$ cat config.mk
export PLATFORM = ihp-sg13g2
export DESIGN_NAME = gate_vector_sequencer_flat
export DESIGN_NICKNAME = d
export VERILOG_FILES = /design/src/rtl/gate_vector_sequencer_if.sv /design/src/rtl/gate_vector_sequencer.sv /design/src/flat_wrapper.sv
export SDC_FILE = /design/constraint.sdc
export NUM_CORES = 1
export LEC_CHECK = 0
export ABC_AREA = 1
export ABC_CLOCK_PERIOD_IN_PS = 920
export BUFFER_PORTS_ARGS = -buffer_cell sg13g2_buf_2
export CAP_MARGIN = 5
export CORE_MARGIN = 22
export CORE_UTILIZATION = 25
export CTS_BUF_LIST = sg13g2_buf_4 sg13g2_buf_8 sg13g2_buf_16
export CTS_CLUSTER_DIAMETER = 200
export CTS_CLUSTER_SIZE = 5
export DETAILED_ROUTE_END_ITERATION = 7
export PLACE_DENSITY_LB_ADDON = 0.2
export SLEW_MARGIN = 0
export SYNTH_ARGS = -nofsm -noshare
export SYNTH_HDL_FRONTEND = slang
export SYNTH_SLANG_ARGS = --single-unit
$ cat constraint.sdc
create_clock -name clk_i -period 0.92 [get_ports clk_i]
set_input_delay 0.138 -clock clk_i [delete_from_list [all_inputs] [get_ports clk_i]]
set_output_delay 0.138 -clock clk_i [all_outputs]
set_load 0.005 [all_outputs]
$ cat src/rtl/gate_vector_sequencer_if.sv
// gate_vector_sequencer_if
//   Bundles the sweep control, stimulus and verdict signals shared between
//   the sequencer and the gate network / controller around it.
//   master : the sequencer (drives vec and status, reads start and dut_r)
//   slave  : the environment (drives start and dut_r, reads vec and status)
//   Signals:
//     start          sweep request, sampled on the rising clock edge
//     vec            stimulus vector to the gate inputs (bit 0 = a, bit 1 = b)
//     dut_r          gate result under test
//     busy           sweep in progress
//     done           sweep finished; held until the next accepted start
//     pass           valid with done; 1 iff err_count == 0
//     err_count      mismatching vectors in the current or last sweep
//     first_fail_vec first mismatching vector, 0 if there was none
interface gate_vector_sequencer_if #(
  parameter int N_INPUTS = 2
);
  logic                start;
  logic [N_INPUTS-1:0] vec;
  logic                dut_r;
  logic                busy;
  logic                done;
  logic                pass;
  logic [N_INPUTS:0]   err_count;
  logic [N_INPUTS-1:0] first_fail_vec;

  modport master (
    input  start, dut_r,
    output vec, busy, done, pass, err_count, first_fail_vec
  );

  modport slave (
    output start, dut_r,
    input  vec, busy, done, pass, err_count, first_fail_vec
  );
endinterface

$ cat src/rtl/gate_vector_sequencer.sv
// gate_vector_sequencer
//   Exhaustive stimulus/response stage for a small combinational gate network.
//   On start it walks vec from 0 to 2^N_INPUTS-1, holds each value for
//   SETTLE_CYCLES+1 cycles, samples dut_r on the last edge of the window and
//   compares it against bit vec of EXPECT_MASK. Reports pass/fail, the number
//   of mismatching vectors and the first failing vector.
//   Ports:
//     clk_i   rising-edge clock
//     reset_i asynchronous active-high reset
//     bus     gate_vector_sequencer_if.master (start, vec, dut_r, busy, done,
//             pass, err_count, first_fail_vec)
//   Build option:
//     STOP_ON_FAIL_EN  when defined, the first mismatch ends the sweep at that
//                      sampling edge with err_count=1 and vec left on the
//                      failing vector.
module gate_vector_sequencer #(
  parameter int                        N_INPUTS      = 2,
  parameter int                        SETTLE_CYCLES = 1,
  parameter logic [(2**N_INPUTS)-1:0]  EXPECT_MASK   = 4'b0111
) (
  input  logic clk_i,
  input  logic reset_i,
  gate_vector_sequencer_if.master bus
);

  localparam int CW = (SETTLE_CYCLES > 0) ? $clog2(SETTLE_CYCLES + 1) : 1;
  localparam logic [CW-1:0] SETTLE_LD = CW'(SETTLE_CYCLES);

  typedef enum logic [1:0] {
    S_IDLE = 2'd0,
    S_RUN  = 2'd1,
    S_DONE = 2'd2
  } state_e;

  state_e              state_q, state_d;
  logic [N_INPUTS-1:0] vec_q, vec_d;
  logic [CW-1:0]       cnt_q, cnt_d;
  logic [N_INPUTS:0]   err_q, err_d;
  logic [N_INPUTS-1:0] ffv_q, ffv_d;
  logic                busy_q, busy_d;
  logic                done_q, done_d;
  logic                pass_q, pass_d;

  logic              exp_bit;
  logic              mismatch;
  logic              last_vec;
  logic [N_INPUTS:0] err_inc;

  always_ff @(posedge clk_i or posedge reset_i) begin
    if (reset_i) begin
      state_q <= S_IDLE;
      vec_q   <= '0;
      cnt_q   <= '0;
      err_q   <= '0;
      ffv_q   <= '0;
      busy_q  <= 1'b0;
      done_q  <= 1'b0;
      pass_q  <= 1'b0;
    end else begin
      state_q <= state_d;
      vec_q   <= vec_d;
      cnt_q   <= cnt_d;
      err_q   <= err_d;
      ffv_q   <= ffv_d;
      busy_q  <= busy_d;
      done_q  <= done_d;
      pass_q  <= pass_d;
    end
  end

  always_comb begin
    state_d = state_q;
    vec_d   = vec_q;
    cnt_d   = cnt_q;
    err_d   = err_q;
    ffv_d   = ffv_q;
    busy_d  = busy_q;
    done_d  = done_q;
    pass_d  = pass_q;

    exp_bit  = EXPECT_MASK[vec_q];
    // Case inequality so an X/Z result from the gate is a mismatch in sim.
    mismatch = (bus.dut_r !== exp_bit);
    last_vec = (vec_q == {N_INPUTS{1'b1}});
    // Count including the comparison made on this edge; cannot wrap since
    // at most 2^N_INPUTS vectors are checked.
    err_inc  = err_q + {{N_INPUTS{1'b0}}, mismatch};

    case (state_q)
      S_IDLE, S_DONE: begin
        if (bus.start) begin
          state_d = S_RUN;
          vec_d   = '0;
          cnt_d   = SETTLE_LD;
          err_d   = '0;
          ffv_d   = '0;
          busy_d  = 1'b1;
          done_d  = 1'b0;
          pass_d  = 1'b0;
        end
      end
      S_RUN: begin
        // start is deliberately not looked at here.
        if (cnt_q != '0) begin
          cnt_d = cnt_q - 1'b1;
        end else begin
          err_d = err_inc;
          if (mismatch && (err_q == '0)) ffv_d = vec_q;
`ifdef STOP_ON_FAIL_EN
          if (mismatch || last_vec) begin
`else
          if (last_vec) begin
`endif
            // vec keeps the value just checked.
            state_d = S_DONE;
            busy_d  = 1'b0;
            done_d  = 1'b1;
            pass_d  = (err_inc == '0);
          end else begin
            vec_d = vec_q + 1'b1;
            cnt_d = SETTLE_LD;
          end
        end
      end
      default: begin
        state_d = S_IDLE;
      end
    endcase
  end

  assign bus.vec            = vec_q;
  assign bus.busy           = busy_q;
  assign bus.done           = done_q;
  assign bus.pass           = pass_q;
  assign bus.err_count      = err_q;
  assign bus.first_fail_vec = ffv_q;

endmodule

$ cat src/flat_wrapper.sv
// flat-port wrapper written by rule: the top's interface ports become plain ports
module gate_vector_sequencer_flat 
#(
  parameter int                        N_INPUTS      = 2,
  parameter int                        SETTLE_CYCLES = 1,
  parameter logic [(2**N_INPUTS)-1:0]  EXPECT_MASK   = 4'b0111
)
  (clk_i, reset_i, bus_start, bus_dut_r, bus_vec, bus_busy, bus_done, bus_pass, bus_err_count, bus_first_fail_vec);
  gate_vector_sequencer_if #(.N_INPUTS(N_INPUTS)) bus_i ();
  input  logic clk_i;
  input  logic reset_i;
  input wire logic [$bits(bus_i.start)-1:0] bus_start;
  input wire logic [$bits(bus_i.dut_r)-1:0] bus_dut_r;
  output wire logic [$bits(bus_i.vec)-1:0] bus_vec;
  output wire logic [$bits(bus_i.busy)-1:0] bus_busy;
  output wire logic [$bits(bus_i.done)-1:0] bus_done;
  output wire logic [$bits(bus_i.pass)-1:0] bus_pass;
  output wire logic [$bits(bus_i.err_count)-1:0] bus_err_count;
  output wire logic [$bits(bus_i.first_fail_vec)-1:0] bus_first_fail_vec;
  assign bus_i.start = bus_start;
  assign bus_i.dut_r = bus_dut_r;
  assign bus_vec = bus_i.vec;
  assign bus_busy = bus_i.busy;
  assign bus_done = bus_i.done;
  assign bus_pass = bus_i.pass;
  assign bus_err_count = bus_i.err_count;
  assign bus_first_fail_vec = bus_i.first_fail_vec;
  gate_vector_sequencer #(.N_INPUTS(N_INPUTS), .SETTLE_CYCLES(SETTLE_CYCLES), .EXPECT_MASK(EXPECT_MASK)) u_core (.clk_i(clk_i), .reset_i(reset_i), .bus(bus_i));
endmodule
## Word-level counts from Yosys, hierarchy flattened

Cells that the tools add are included.

| operators by class | value |
|---|---|
| magnitude comparators | 1 |
| multiply operators | 0 |
| mux-type cells | 30 |
| equality and inequality tests | 9 |
| reductions and logical operators | 12 |
| divide/modulo/power cells | 0 |
| bitwise gates (word level) | 0 |
| shift operators | 0 |
| $add $sub $neg | 3 |

Operator list:

| cell | count |
|---|---|
| 2-bit 2-to-1 mux | 8 |
| 2-bit one-hot mux with 2 select lines | 3 |
| 4-bit AND reduction | 3 |
| 1-bit 2-to-1 mux | 11 |
| 1-bit one-hot mux with 2 select lines | 4 |
| 3-bit logical NOT | 2 |
| 3-bit 2-to-1 mux | 2 |
| 2-bit != test (second input constant) | 3 |
| 3-bit one-hot mux with 2 select lines | 1 |
| 3-bit AND reduction | 2 |
| 2-bit == test (second input constant) | 2 |
| 2-bit by 1-bit != test with 1-bit output (second input constant) | 2 |
| 3-bit by 1-bit adder with 3-bit output | 1 |
| 2-bit by 3-bit < comparator with 1-bit output (second input constant) | 1 |
| 2-bit by 1-bit adder with 2-bit output (second input constant) | 1 |
| 1-bit binary-select mux with 2-bit select | 1 |
| 2-bit by 1-bit == test with 1-bit output (second input constant) | 1 |
| 2-bit logical NOT | 1 |
| 2-bit AND reduction | 1 |
| 2-bit nonzero test | 1 |
| 2-bit OR reduction | 1 |
| 1-bit logical AND | 1 |
| 1-bit case inequality test | 1 |
| 1-bit subtractor (second input constant) | 1 |

| word-level totals | value |
|---|---|
| input bits | 4 |
| word-level logic and storage cells | 63 |
| flip-flop bits (word level) | 13 |
| bits in latches | 0 |
| ROM bits | 0 |
| RAM bits | 0 |
| output and inout bits | 10 |
| memories | 0 |

## Depth between registers and ports, before layout

Gate-level depths: netlist (run 1).

| depth | value |
|---|---|
| depth in word-level cells | 8 |
| gate-level depth with buffers | 9 |
| depth with buffers taken out | 9 |

## Worst setup path after synthesis (run 1)

Ideal clock, no wire load.

| timing path | value |
|---|---|
| kind | reg2reg |
| start | reg u_core.state_q[0] |
| end | reg u_core.ffv_q[0] (netlist: u_core.bus.first_fail_vec[0]) |
| arrival | 0.742 ns |
| setup time | 0.118 ns |
| required time | 0.802 ns |
| path slack | 0.059 ns |
| path buffers | 0 |
| clock period less this slack | 0.861 ns |
| cell stages (with the launch flop) | 9 |
| path through | dfrbpq_1 -> nand2_2 -> nor2_2 -> nor2_2 -> inv_4 -> nand3_1 -> nor2_2 -> nand2_1 -> nand2_1 |

| between the ends | value |
|---|---|
| longest elaborated chain between the ends | 4 |
| elaborated cells between the ends (all ways) | 10 |
| classes of those cells | 5 x eq/ne; 1 x mux; 4 x reduce/logical |

RTL lines:

| element | RTL line | source |
|---|---|---|
| start: declaration | gate_vector_sequencer.sv:35 | `state_e state_q, state_d;` |
| start signal: assignment | gate_vector_sequencer.sv:60 | `state_q <= state_d;` |
| 2-bit == test or 2-bit logical NOT (tied branches) | gate_vector_sequencer.sv:89 | `case (state_q)` |
| 2-bit OR reduction | gate_vector_sequencer.sv:89 |  |
| 2-bit != test (no source line) or 2-bit nonzero test (tied branches) | -- |  |
| 4-bit AND reduction (no source line) | -- |  |
| end signal: assignment | gate_vector_sequencer.sv:64 | `ffv_q <= ffv_d;` |
| end: declaration | gate_vector_sequencer.sv:39 | `logic [N_INPUTS-1:0] ffv_q, ffv_d;` |

Parallel ways exist; a longest one is shown, timed or not.
A chain may end at the register's enable or synchronous reset.

## Final worst setup path (run 1)

| timing path | value |
|---|---|
| start | reg u_core.state_q[1] |
| end | reg u_core.pass_q (netlist: u_core.bus.pass) |

| between the ends | value |
|---|---|
| longest elaborated chain between the ends | 4 |
| elaborated cells between the ends (all ways) | 10 |
| classes of those cells | 5 x eq/ne; 1 x mux; 4 x reduce/logical |

RTL lines:

| element | RTL line | source |
|---|---|---|
| 2-bit == test or 2-bit logical NOT (tied branches) | gate_vector_sequencer.sv:89 |  |
| 2-bit OR reduction | gate_vector_sequencer.sv:89 |  |
| 2-bit != test (no source line) or 2-bit nonzero test (tied branches) | -- |  |
| 4-bit AND reduction (no source line) | -- |  |
| end signal: assignment | gate_vector_sequencer.sv:67 | `pass_q <= pass_d;` |
| end: declaration | gate_vector_sequencer.sv:42 | `logic pass_q, pass_d;` |

Parallel ways exist; a longest one is shown, timed or not.

==> results of run 1 <==
-- layout make-up --
class                           instances  share of cell area (%)
Multi-Input combinational cell         53                    32.7
Clock inverter                          1                   0.361
Clock buffer                            3                    2.89
Inverter                               15                    6.27
Timing Repair Buffer                   28                    15.2
Sequential cell                        13                    42.7
-- critical path, delay by kind of cell (launching register included) --
kind                   cells  cell delay, ns
flip-flops                 1            0.20
AND/OR/NAND/NOR            7            0.41
buffers and inverters      2            0.13
-- worst max-delay path by stage --
stage	start	endpoint	slack, ns	depth (start not counted)
CTS	u_core.state_q[1]$_DFFE_PP0P_	u_core.bus.pass$_DFFE_PP0P_	0.01	9
global route	u_core.state_q[0]$_DFFE_PP0P_	u_core.bus.first_fail_vec[1]$_DFFE_PP0P_	-0.04	8
detailed placement	u_core.bus.vec[1]$_DFFE_PP0P_	u_core.bus.pass$_DFFE_PP0P_	0.03	8
finish	u_core.state_q[1]$_DFFE_PP0P_	u_core.bus.pass$_DFFE_PP0P_	0.06	9
global placement	u_core.bus.vec[1]$_DFFE_PP0P_	u_core.bus.pass$_DFFE_PP0P_	0.03	8
floorplan	u_core.state_q[0]$_DFFE_PP0P_	u_core.bus.first_fail_vec[0]$_DFFE_PP0P_	0.06	8
-- timing repair --
item                                   in CTS  in global routing
setup endpoints to repair                   1                  9
endpoints found under the hold margin       0                  0
setup buffers                               0                  2
pin swaps                                   0                  1
resized for setup                           1                  8
-- power groups by stage --
stage               Clock (mW)  Sequential [mW]  Combinational [mW]
detailed placement           0             1.22               0.876
finish                   0.246             1.23               0.913
floorplan                    0             1.24               0.479
CTS                      0.255             1.22               0.880
global route             0.272             1.25                1.06
global placement             0             1.22               0.877
-- layout by cell type (no fill, tap or decap), drive strengths merged --
master | synthesis | final
nor2 | 12 | 12
or2 | 1 | 1
a21o | 3 | 3
nor3 | 2 | 2
buf | 0 | 31
nand3 | 9 | 9
nand2 | 17 | 17
xnor2 | 3 | 3
a21oi | 1 | 1
inv | 15 | 16
o21ai | 5 | 5
dfrbpq | 13 | 13
-- cells by family after synthesis --
| kind of cell | after synthesis | synth area share, % |
|---|---|---|
| AND/OR/NAND/NOR | 41 | 28.1 |
| buffers and inverters | 15 | 7.69 |
| flip-flops | 13 | 52.9 |
| AO/OA/AOI/OAI | 9 | 7.69 |
| XOR/XNOR | 3 | 3.62 |
-- through the flow --
step / hold slack, ns / utilization (%)
detailed placement: 0.288 / 30.1
floorplan: 0.278 / -
global placement: 0.288 / 30.1
finish: 0.183 / 32.0
CTS: 0.177 / 31.3
global route: 0.188 / 32.0
-- routing by layer --
layer / GRT usage [%] / routed length (um) / share of wire, %
Metal4: 0 / 11 / 0.52
Metal3: 4.01 / 904 / 42
Metal2: 7.10 / 1220 / 57
Metal5: 0 / 0 / 0
-- sequential cells by signal, summed over array words and instances (netlist names) --
| name | flops |
|---|---|
| u_core.bus.vec | 2 |
| u_core.bus.err_count | 3 |
| u_core.cnt_q | 1 |
| u_core.bus.done | 1 |
| u_core.bus.busy | 1 |
| u_core.state_q | 2 |
| u_core.bus.pass | 1 |
| u_core.bus.first_fail_vec | 2 |
==> metrics.md, run 1 <==
| Metric | Value |
|---|---|
| Outcome | completed |
| Top cell type's share of synthesized area | 52.9% |
| Flop pwr share | 51.4% |
| Via density | 5.11 |
| Critical Path AT | 0.92 ns |
| Largest net degree at the start of global routing | 8 |
| DIE WIDTH | 113 um |
| Port bufs | 13 |
| Worst Setup Start Kind | flip-flop |
| FF+latch area | 642 um2 |
| CP max stage delay | 0.20 ns |
| LEAKAGE | 203 nW |
| Sequential-to-total area share from yosys stat | 52.9% |
| Fin. max-slew vios | 0 |
| Num rows | 18 |
| Filler cells | 334 |
| Hpwl dp | 1810 um |
| Final Hold Vio Count | 0 |
| Post-route setup TNS | 0 ns |
| Synth area leader | dfrbpq_1 |
| DRC | 0 |
| Final nets | 118 |
| Worst Setup End Kind | flip-flop |
| P per Cell Area | 1580 mW/mm2 |
| Clock Tree Root | buf_4 |
| Syn Inst Count | 81 |
| Clk Latency, worst-skew pair | 0.17 ns |
| Top FF cell, synth | dfrbpq_1 |
| Clock power frac | 10.3% |
| Grt ovf | 0 |
| Reg-to-reg setup timing slack | 0.06 ns |
| Post-route setup slack | 0.0604 ns |
| Worst-path fanout max | 5 |
| Least-Margin Pin Slew | 0.196 ns |
| Design Area, Final | 0.00151 mm2 |
| Synth Cell Area | 0.00120 mm2 |
| Synth top area cells | dfrbpq_1 (53%), nand2_1 (9.7%), nand3_1 (6.8%) |
| Logic pwr share | 38.3% |
| Initial antenna violation count | 0 |
| Drt pass-1 iters | 4 |
| IO Count | 14 |
| Commonest cells in the netlist | nand2_1 (16), dfrbpq_1 (13), inv_1 (13) |
| Placer Congestion | 0.465 |
| TritonCTS clock tree | done |
| Hold Startpoint | bus_start |
| Setup CP Type | reg2reg |
| Synth Register Bits | 13 |
| Core area | 0.00470 mm2 |
| Final setup viols | 0 |
| Relative slew slack | 92.2% |
| CTS H-tree lvls | 1 |
| Starting density of the core | 25.6% |
| Crit-path slowest cell | dfrbpq_2 |
| Clk buf depth | 2 |
| Final wirelength | 2140 um |
| Routed Antenna Nets | 0 |
| Antenna cells | 0 |
| Max-Cap Viols | 0 |
| Multi-input gate area | 492 um2 |
| Pins over their fanout limit | 0 |
| Worst R2R End | u_core.bus.pass$_DFFE_PP0P_ |
| Clk sinks | 13 |
| CTS clk-pin slew, worst paths | 0.05 ns |
| Placed cells | 107 |
| Tmin final | 0.860 ns |
| Worst Hold Class | in2reg |
| Num CTS Buffers | 3 |
| Post-Syn Nets | 85 |
| CP cell instances | inv_4, nand2_2, buf_2, nor2_2, nor2_2, nand3_1, nor2_1, nand2_1, nand2_1 |
| Number of global-route vias before repair | 655 |
| Hold depth | 3 |
| Peak Freq | 1160 MHz |
| Syn Area/Cell | 14.9 um2 |
| Max rail drop VDD | 0.00709 V |
| Syn-to-layout area delta | 25.2% |
| Gr usage total | 2.67% |
| Clk_skew | 0.00342 ns |
| Min-Delay Endpoint | u_core.state_q[1]$_DFFE_PP0P_ |
| Syn. warnings | 1 |
| Detailed-route via count | 577 |
| RSZ-0062 raised after global routing | true |
| Internal power | 1.66 mW |
| Sw power | 722 uW |
| Sw frac | 30.3% |
| Final non-filler cell total | 113 |
| Per-cell routed wire length | 18.9 um |
| Worst EP required | 0.98 ns |
| R2R Path Start | u_core.state_q[1]$_DFFE_PP0P_ |
| Tcrit/Tclk final | 93.4% |
| Die area | 0.0129 mm2 |
| First-pass GRT wire length | 3770 um |
| Placed cell areas | 0.00142 mm2 |
| Power Total | 2.38 mW |
| Most frequent cell after synthesis | nand2_1 |
| Pre-CTS setup slack | 0.0269 ns |
| Share of cells above drive strength 1 | 29.2% |
| Hold_buf cts | 0 |
| Tapcell count | 0 |
| Synth cell types | 14 |
| Reg2reg path depth | 9 |
| DIE HEIGHT | 113 um |
| Detailed router's first-iteration violation count | 31 |
Note: power is estimated with default switching activity, not from simulation.
==> inputs of run 2 (changes only) <==
Settings changed: ABC_AREA 1 to default, TNS_END_PERCENT from default to 100.
==> run 2 against run 1 <==
Sequential share of layout area is 1.1 points higher. Clock-buffer cell count stayed put. Cell area is 2.9% lower. Critical path type unchanged. Highest routed layer unchanged.
==> metrics.md, run 2 <==
| Metric | Value |
|---|---|
| Largest net degree at the start of global routing | 9 (+1) |
| Share of cells above drive strength 1 | 29.9% (+0.69 points) |
| Detailed router's first-iteration violation count | 15 (-52%) |
| Max-Cap Viols | 0 (unchanged) |
| Reg-to-reg setup timing slack | 0.07 ns (about the same) |
| CTS clk-pin slew, worst paths | 0.05 ns (about the same) |
| Clk sinks | 13 (unchanged) |
| Num rows | 17 (-1) |
| Most frequent cells in the layout | buf_2 (16), dfrbpq_1 (11), inv_1 (9), buf_1 (9), o21ai_1 (6) |
| Commonest non-fill, non-tap cell in the layout | buf_2 |
| DRC | 0 (unchanged) |
| First-pass GRT wire length | 3430 um (-9.0%) |
| Via density | 5.51 (+7.8%) |
| Post-Syn Nets | 69 (-19%) |
| Commonest cells in the netlist | dfrbpq_1 (13), inv_1 (8), o21ai_1 (6) |
| Top cell type's share of synthesized area | 56.3% (+3.4 points) |
| Crit-path leading delay family | simple AND/OR/NAND/NOR gates |
| Synth top area cells | dfrbpq_1 (56%), mux2_1 (4.8%), o21ai_1 (4.8%) |
| Detailed-route via count | 534 (-7.5%) |
| Worst Setup End Kind | flip-flop |
| Starting density of the core | 26.4% (+0.79 points) |
| Critical Path AT | 0.92 ns (about the same) |
| Port bufs | 13 (unchanged) |
| Tcrit/Tclk final | 92.9% (-0.51 points) |
| P per Cell Area | 1520 mW/mm2 (-3.7%) |
| Worst Hold Class | in2reg |
| Least-Margin Pin Slew | 0.209 ns (+0.0127 ns) |
| Worst-path fanout max | 4 (-1) |
| CP cell instances | nand2_2, xor2_1, nand3_1, mux2_1 |
| Worst EP required | 0.98 ns (about the same) |
| Setup CP Type | reg2reg |
| LEAKAGE | 182 nW (-11%) |
| Syn-to-layout area delta | 29.4% |
| Relative slew slack | 91.7% (-0.51 points) |
| Hold_buf cts | 0 (unchanged) |
| Syn Inst Count | 65 (-20%) |
| Sequential-to-total area share from yosys stat | 56.3% (+3.4 points) |
| Final setup viols | 0 (unchanged) |
| DIE HEIGHT | 111 um (-1.9%) |
| Most frequent cell after synthesis | dfrbpq_1 |
| Core area | 0.00429 mm2 (-8.8%) |
| Synth area leader | dfrbpq_1 |
| Worst Setup Start Kind | flip-flop |
| Die area | 0.0124 mm2 (-3.7%) |
| Placed cell areas | 0.00135 mm2 (-4.5%) |
| Tapcell count | 0 (unchanged) |
| Synth cell types | 18 (+4) |
| Max FFs per register | 3 (unchanged) |
| Clk_skew | 0.00235 ns (-0.00107 ns) |
| Final Hold Vio Count | 0 (unchanged) |
| Max rail drop VDD | 0.00706 V (-0.45%) |
| Outcome | completed |
| CTS H-tree lvls | 1 (unchanged) |
| Peak Freq | 1170 MHz (+0.55%) |
| Clk buf depth | 2 (unchanged) |
| Final wirelength | 2190 um (+2.4%) |
| Pins over their fanout limit | 0 (unchanged) |
| WP buf/inv | 0 (-2) |
| Hold depth | 2 (-1) |
| Initial antenna violation count | 0 (unchanged) |
| CP max stage delay | 0.19 ns (about the same) |
| Top FF cell, synth | dfrbpq_1 |
| Hpwl dp | 1680 um (-7.3%) |
| Antenna cells | 0 (unchanged) |
| Crit. path cell count | 4 (-5) |
| DIE WIDTH | 111 um (-1.9%) |
| Grt ovf | 0 (unchanged) |
| Per-cell routed wire length | 22.5 um (+19%) |
| Synth Cell Area | 0.00113 mm2 (-6.0%) |
| Design Area, Final | 0.00146 mm2 (-2.9%) |
| Reg2reg path depth | 4 (-5) |
| Gr usage total | 2.60% (-0.075 points) |
| Synth Register Bits | 13 (unchanged) |
| Syn. warnings | 1 (unchanged) |
| Clk Latency, worst-skew pair | 0.17 ns (about the same) |
| Placer Congestion | 0.482 (+3.6%) |
| Clock Tree Root | buf_4 |
| Fin. max-slew vios | 0 (unchanged) |
| IO Count | 14 (unchanged) |
| Number of global-route vias before repair | 556 (-15%) |
| Final nets | 102 (-14%) |
| Power Total | 2.23 mW (-6.5%) |
| Crit-path slowest cell | dfrbpq_2 |
| TritonCTS clock tree | done |
| Syn Area/Cell | 17.4 um2 (+17%) |
| Tmin final | 0.855 ns (-0.00467 ns) |
| Routed Antenna Nets | 0 (unchanged) |
| Drt pass-1 iters | 4 (unchanged) |
| Num CTS Buffers | 3 (unchanged) |
-- run 2: cell types whose count changed in the layout (fill, tap and decap cells not counted), sizes merged, moves of 2 or more --
| cell | delta |
|---|---|
| nand2 | -14 |
| nor2 | -7 |
| inv | -7 |
| a22oi | +2 |
| a21o | -2 |
| nand4 | +3 |
| nand3 | -4 |
| mux2 | +4 |
| and2 | +2 |
| a21oi | +4 |
| xnor2 | -2 |
| nand2b | +4 |
-- run 2: per-layer routing --
layer | wire, um | vias up | global-route usage, %
Metal1 | - | 296 | -
Metal2 | 1280 | 232 | 7.44
Metal3 | 865 | 6 | 3.48
Metal4 | 43 | 0 | 0
Metal5 | 0 | - | 0
-- run 2: what timing repair did --
action | in CTS | in global routing
pin swaps | 1 | 2
setup buffers | 2 | 0
gates resized for setup | 0 | 9
setup endpoints to repair | 2 | 6
-- run 2: per-stage QoR --
step	worst slack [ns]	instances	setup TNS (ns)	utilization, %	hold WS, ns
3_5_place_dp	0.00244	91	0	31.6	0.285
4_1_cts	0.0373	97	0	33.1	0.111
5_1_grt	-0.00241	97	-0.00241	34.1	0.131
2_1_floorplan	0.0222	65	0	-	0.219
6_report	0.0651	97	0	34.1	0.114
3_3_place_gp	0.0140	91	0	31.6	0.284
-- run 2: worst paths after layout --
kind                                                            end                     startpoint
setup / recovery           u_core.bus.first_fail_vec[1]$_DFFE_PP0P_  u_core.bus.vec[1]$_DFFE_PP0P_
hold / removal                        u_core.state_q[1]$_DFFE_PP0P_                      bus_start
setup reg to reg           u_core.bus.first_fail_vec[1]$_DFFE_PP0P_  u_core.bus.vec[1]$_DFFE_PP0P_
hold reg to reg                         u_core.bus.done$_DFFE_PP0P_    u_core.bus.done$_DFFE_PP0P_
max in group asynchronous       u_core.bus.err_count[0]$_DFFE_PP0P_                        reset_i
min in group asynchronous             u_core.bus.vec[1]$_DFFE_PP0P_                        reset_i
-- run 2: cells by family (layout without fill, tap and decap cells) --
kind of cell / Yosys count / count (layout) / synth area share [%]
xor gates and xnor gates: 2 / 2 / 2.57
muxes: 4 / 4 / 6.58
buffers and inverters: 8 / 40 / 3.85
AOI/OAI and AO/OA: 14 / 14 / 11.9
DFF: 13 / 13 / 56.3
and+or+nand+nor: 24 / 24 / 18.8
-- run 2: area by class of cell --
| class | count | area [um2] |
|---|---|---|
| Clock buffer | 3 | 43.5 |
| Inverter | 8 | 43.5 |
| Multi-Input combinational cell | 44 | 466 |
| Fill cell | 290 | 2830 |
| Clock inverter | 1 | 5.44 |
| Timing Repair Buffer | 28 | 263 |
| Sequential cell | 13 | 640 |
-- run 2: worst reg2reg max path, delay by kind of cell (launching register included) --
family | cells | stage delay [ns]
and+or+nand+nor | 2 | 0.24
muxes | 1 | 0.17
xor gates and xnor gates | 1 | 0.15
DFF | 1 | 0.19
-- run 2: where the power goes --
group	internal [mW]	total, mW	switching [mW]
registers	1.08	1.16	0.0780
logic	0.425	0.828	0.403
clock network	0.124	0.242	0.118
==> inputs of run 3 (changes only) <==
Settings changed: ABC_CLOCK_PERIOD_IN_PS 920 to 1000, GPL_TIMING_DRIVEN from default to 0.
Clock period 0.92 ns to 1 ns, I/O delays scaled along.
==> run 3 against run 2 <==
Utilization down 0.59 points. Clock skew up 0.0013 ns. Routed wire length up 3.3%. Largest power group unchanged. Global-route usage up 0.11 points. Clock power down 8%.
==> metrics.md, run 3 (synthesis gave the netlist of run 2 again) <==
| Metric | Value |
|---|---|
| Routed Antenna Nets | 0 (unchanged) |
| Reg-to-reg setup timing slack | 0.07 ns (about the same) |
| Max rail drop VDD | 0.00555 V (-21%) |
| Most frequent cells in the layout | buf_1 (15), buf_2 (15), dfrbpq_1 (11), inv_1 (9), o21ai_1 (6) |
| DIE WIDTH | 111 um (unchanged) |
| RSZ-0062 raised after global routing | true |
| Syn-to-layout area delta | 27.1% |
| Worst R2R End | u_core.bus.err_count[0]$_DFFE_PP0P_ |
| Placer Congestion | 0.492 (+2.0%) |
| Starting density of the core | 26.4% (unchanged) |
| Tapcell count | 0 (unchanged) |
| Detailed-route via count | 550 (+3.0%) |
| Worst Hold Class | in2reg |
| Clk sinks | 13 (unchanged) |
| Num CTS Buffers | 3 (unchanged) |
| Worst EP required | 1.04 ns (+0.06 ns) |
| Detailed router's first-iteration violation count | 32 (+17) |
| Clk buf depth | 2 (unchanged) |
| Port bufs | 13 (unchanged) |
| First-pass GRT wire length | 3500 um (+2.1%) |
| Min-Delay Endpoint | u_core.state_q[1]$_DFFE_PP0P_ |
| Flop pwr share | 55.6% (+3.6 points) |
| CP cell instances | nand2_2, xor2_1, buf_1, buf_1, mux2_2, o21ai_1 |
| Pins over their fanout limit | 0 (unchanged) |
| Die area | 0.0124 mm2 (unchanged) |
| Per-cell routed wire length | 22.8 um (+1.2%) |
| Crit-path slowest cell | dfrbpq_2 |
| Cell mode on critical path | buf_1 |
| Hold_buf cts | 0 (unchanged) |
| Num rows | 17 (unchanged) |
| IO Count | 14 (unchanged) |
| Logic pwr share | 33.2% (-3.9 points) |
| Fin. max-slew vios | 0 (unchanged) |
| Drt pass-1 iters | 4 (unchanged) |
| Clock Tree Root | buf_4 |
| Hpwl dp | 1710 um (+1.7%) |
| Critical Path AT | 0.97 ns (+0.05 ns) |
| DIE HEIGHT | 111 um (unchanged) |
| Clock power frac | 11.2% (+0.4 points) |
| Relative slew slack | 90.2% (-1.4 points) |
| R2R Path Start | u_core.bus.vec[1]$_DFFE_PP0P_ |
| Worst Setup Start Kind | flip-flop |
| CTS H-tree lvls | 1 (unchanged) |
| Antenna cells | 0 (unchanged) |
| Layout Utilization | 33.5% (-0.59 points) |
| Clk_skew | 0.00366 ns (+0.00132 ns) |
| Tmin final | 0.929 ns (+0.0745 ns) |
| Final nets | 104 (+2.0%) |
| CTS clk-pin slew, worst paths | 0.05 ns (about the same) |
| Share of cells above drive strength 1 | 24.2% (-5.7 points) |
| Grt ovf | 0 (unchanged) |
| Reg2reg path depth | 6 (+2) |
| Tcrit/Tclk final | 92.9% (about the same) |
| Peak Freq | 1080 MHz (-8.0%) |
| Hold depth | 2 (unchanged) |
| Final wirelength | 2260 um (+3.3%) |
| Clk Latency, worst-skew pair | 0.17 ns (about the same) |
| Hold Startpoint | bus_start |
| DRC | 0 (unchanged) |
| Gr usage total | 2.71% (+0.11 points) |
| TritonCTS clock tree | done |
| Core area | 0.00429 mm2 (unchanged) |
| Least-Margin Pin Slew | 0.245 ns (+0.0360 ns) |
| Worst Setup End Kind | flip-flop |
| Worst-path fanout max | 4 (unchanged) |
| Initial antenna violation count | 0 (unchanged) |
| Max FFs per register | 3 (unchanged) |
| P per Cell Area | 1390 mW/mm2 (-9.1%) |
| Outcome | completed |
| Final Hold Vio Count | 0 (unchanged) |
| Number of global-route vias before repair | 549 (-1.3%) |
| Largest net degree at the start of global routing | 9 (unchanged) |
| Setup CP Type | reg2reg |
| Sw frac | 27.2% (+0.35 points) |
| LEAKAGE | 179 nW (-1.6%) |
| Final setup viols | 0 (unchanged) |
| Internal power | 1.45 mW (-11%) |
| Max-Cap Viols | 0 (unchanged) |
| Power Total | 1.99 mW (-11%) |
| Via density | 5.56 (+0.92%) |
| Sw power | 542 uW (-9.5%) |
| CP max stage delay | 0.21 ns (+0.02 ns) |
run 3: cell types whose count changed in the layout (fill, tap and decap cells not counted), sizes merged:
| cell | previous run | this run |
|---|---|---|
| buf | 31 | 33 |
run 3: final cells by class:
class	instances	area (um2)
Clock inverter	1	5.44
Multi-Input combinational cell	44	459
Timing Repair Buffer	30	245
Inverter	8	43.5
Clock buffer	3	43.5
Fill cell	312	2850
Sequential cell	13	640
run 3: critical path: cells and delay by family (launching register included):
family | cells | cell delay, ns
compound gates | 1 | 0.09
buf+inv | 2 | 0.16
simple gates | 1 | 0.08
flops | 1 | 0.21
mux | 1 | 0.13
xor+xnor | 1 | 0.13
run 3: routing by layer:
layer | share of wire [%] | vias up | GRT usage [%] | routed length [um]
Metal1 | - | 303 | - | -
Metal2 | 58 | 241 | 7.44 | 1310
Metal3 | 41 | 6 | 3.86 | 930
Metal4 | 0.80 | 0 | 0 | 18
Metal5 | 0 | - | 0 | 0
run 3: metrics by stage:
step	setup slack (ns)	std cells	hold WS, ns	setup TNS, ns	instance area, um2
3_5_place_dp	-0.0950	80	0.283	-0.205	1260
4_1_cts	0.00831	89	0.122	0	1360
2_1_floorplan	0.0701	65	0.231	0	1130
6_report	0.0705	99	0.129	0	1440
3_3_place_gp	-0.0723	78	0.281	-0.143	1250
5_1_grt	-0.0100	99	0.125	-0.0100	1440
run 3: repair_timing:
item                       4_1_cts  5_1_grt
setup endpoints to repair        4        6
pin swaps                        2        2
gates resized for setup          3        1
setup buffers                    5       10
run 3: power groups by stage:
stage	logic, mW	clock network [mW]	registers [mW]
2_1_floorplan	0.344	0	1.10
3_3_place_gp	0.541	0	1.12
3_5_place_dp	0.551	0	1.13
4_1_cts	0.586	0.233	1.13
5_1_grt	0.745	0.251	1.13
6_report	0.662	0.223	1.11
run 3: worst max path at each step:
| stage | startpoint | endpoint | slack [ns] | cells after the start |
|---|---|---|---|---|
| final | u_core.bus.vec[1]$_DFFE_PP0P_ | u_core.bus.err_count[0]$_DFFE_PP0P_ | 0.07 | 6 |
| after global placement | u_core.bus.vec[0]$_DFFE_PP0P_ | u_core.bus.first_fail_vec[0]$_DFFE_PP0P_ | -0.07 | 4 |
| after detailed placement | u_core.bus.vec[0]$_DFFE_PP0P_ | u_core.bus.first_fail_vec[0]$_DFFE_PP0P_ | -0.1 | 4 |
| after floorplan | u_core.bus.vec[0]$_DFFE_PP0P_ | u_core.bus.first_fail_vec[0]$_DFFE_PP0P_ | 0.07 | 4 |
| after global routing | u_core.bus.vec[1]$_DFFE_PP0P_ | u_core.bus.err_count[2]$_DFFE_PP0P_ | -0.01 | 5 |
| after CTS | u_core.bus.vec[0]$_DFFE_PP0P_ | u_core.bus.err_count[2]$_DFFE_PP0P_ | 0.008 | 5 |
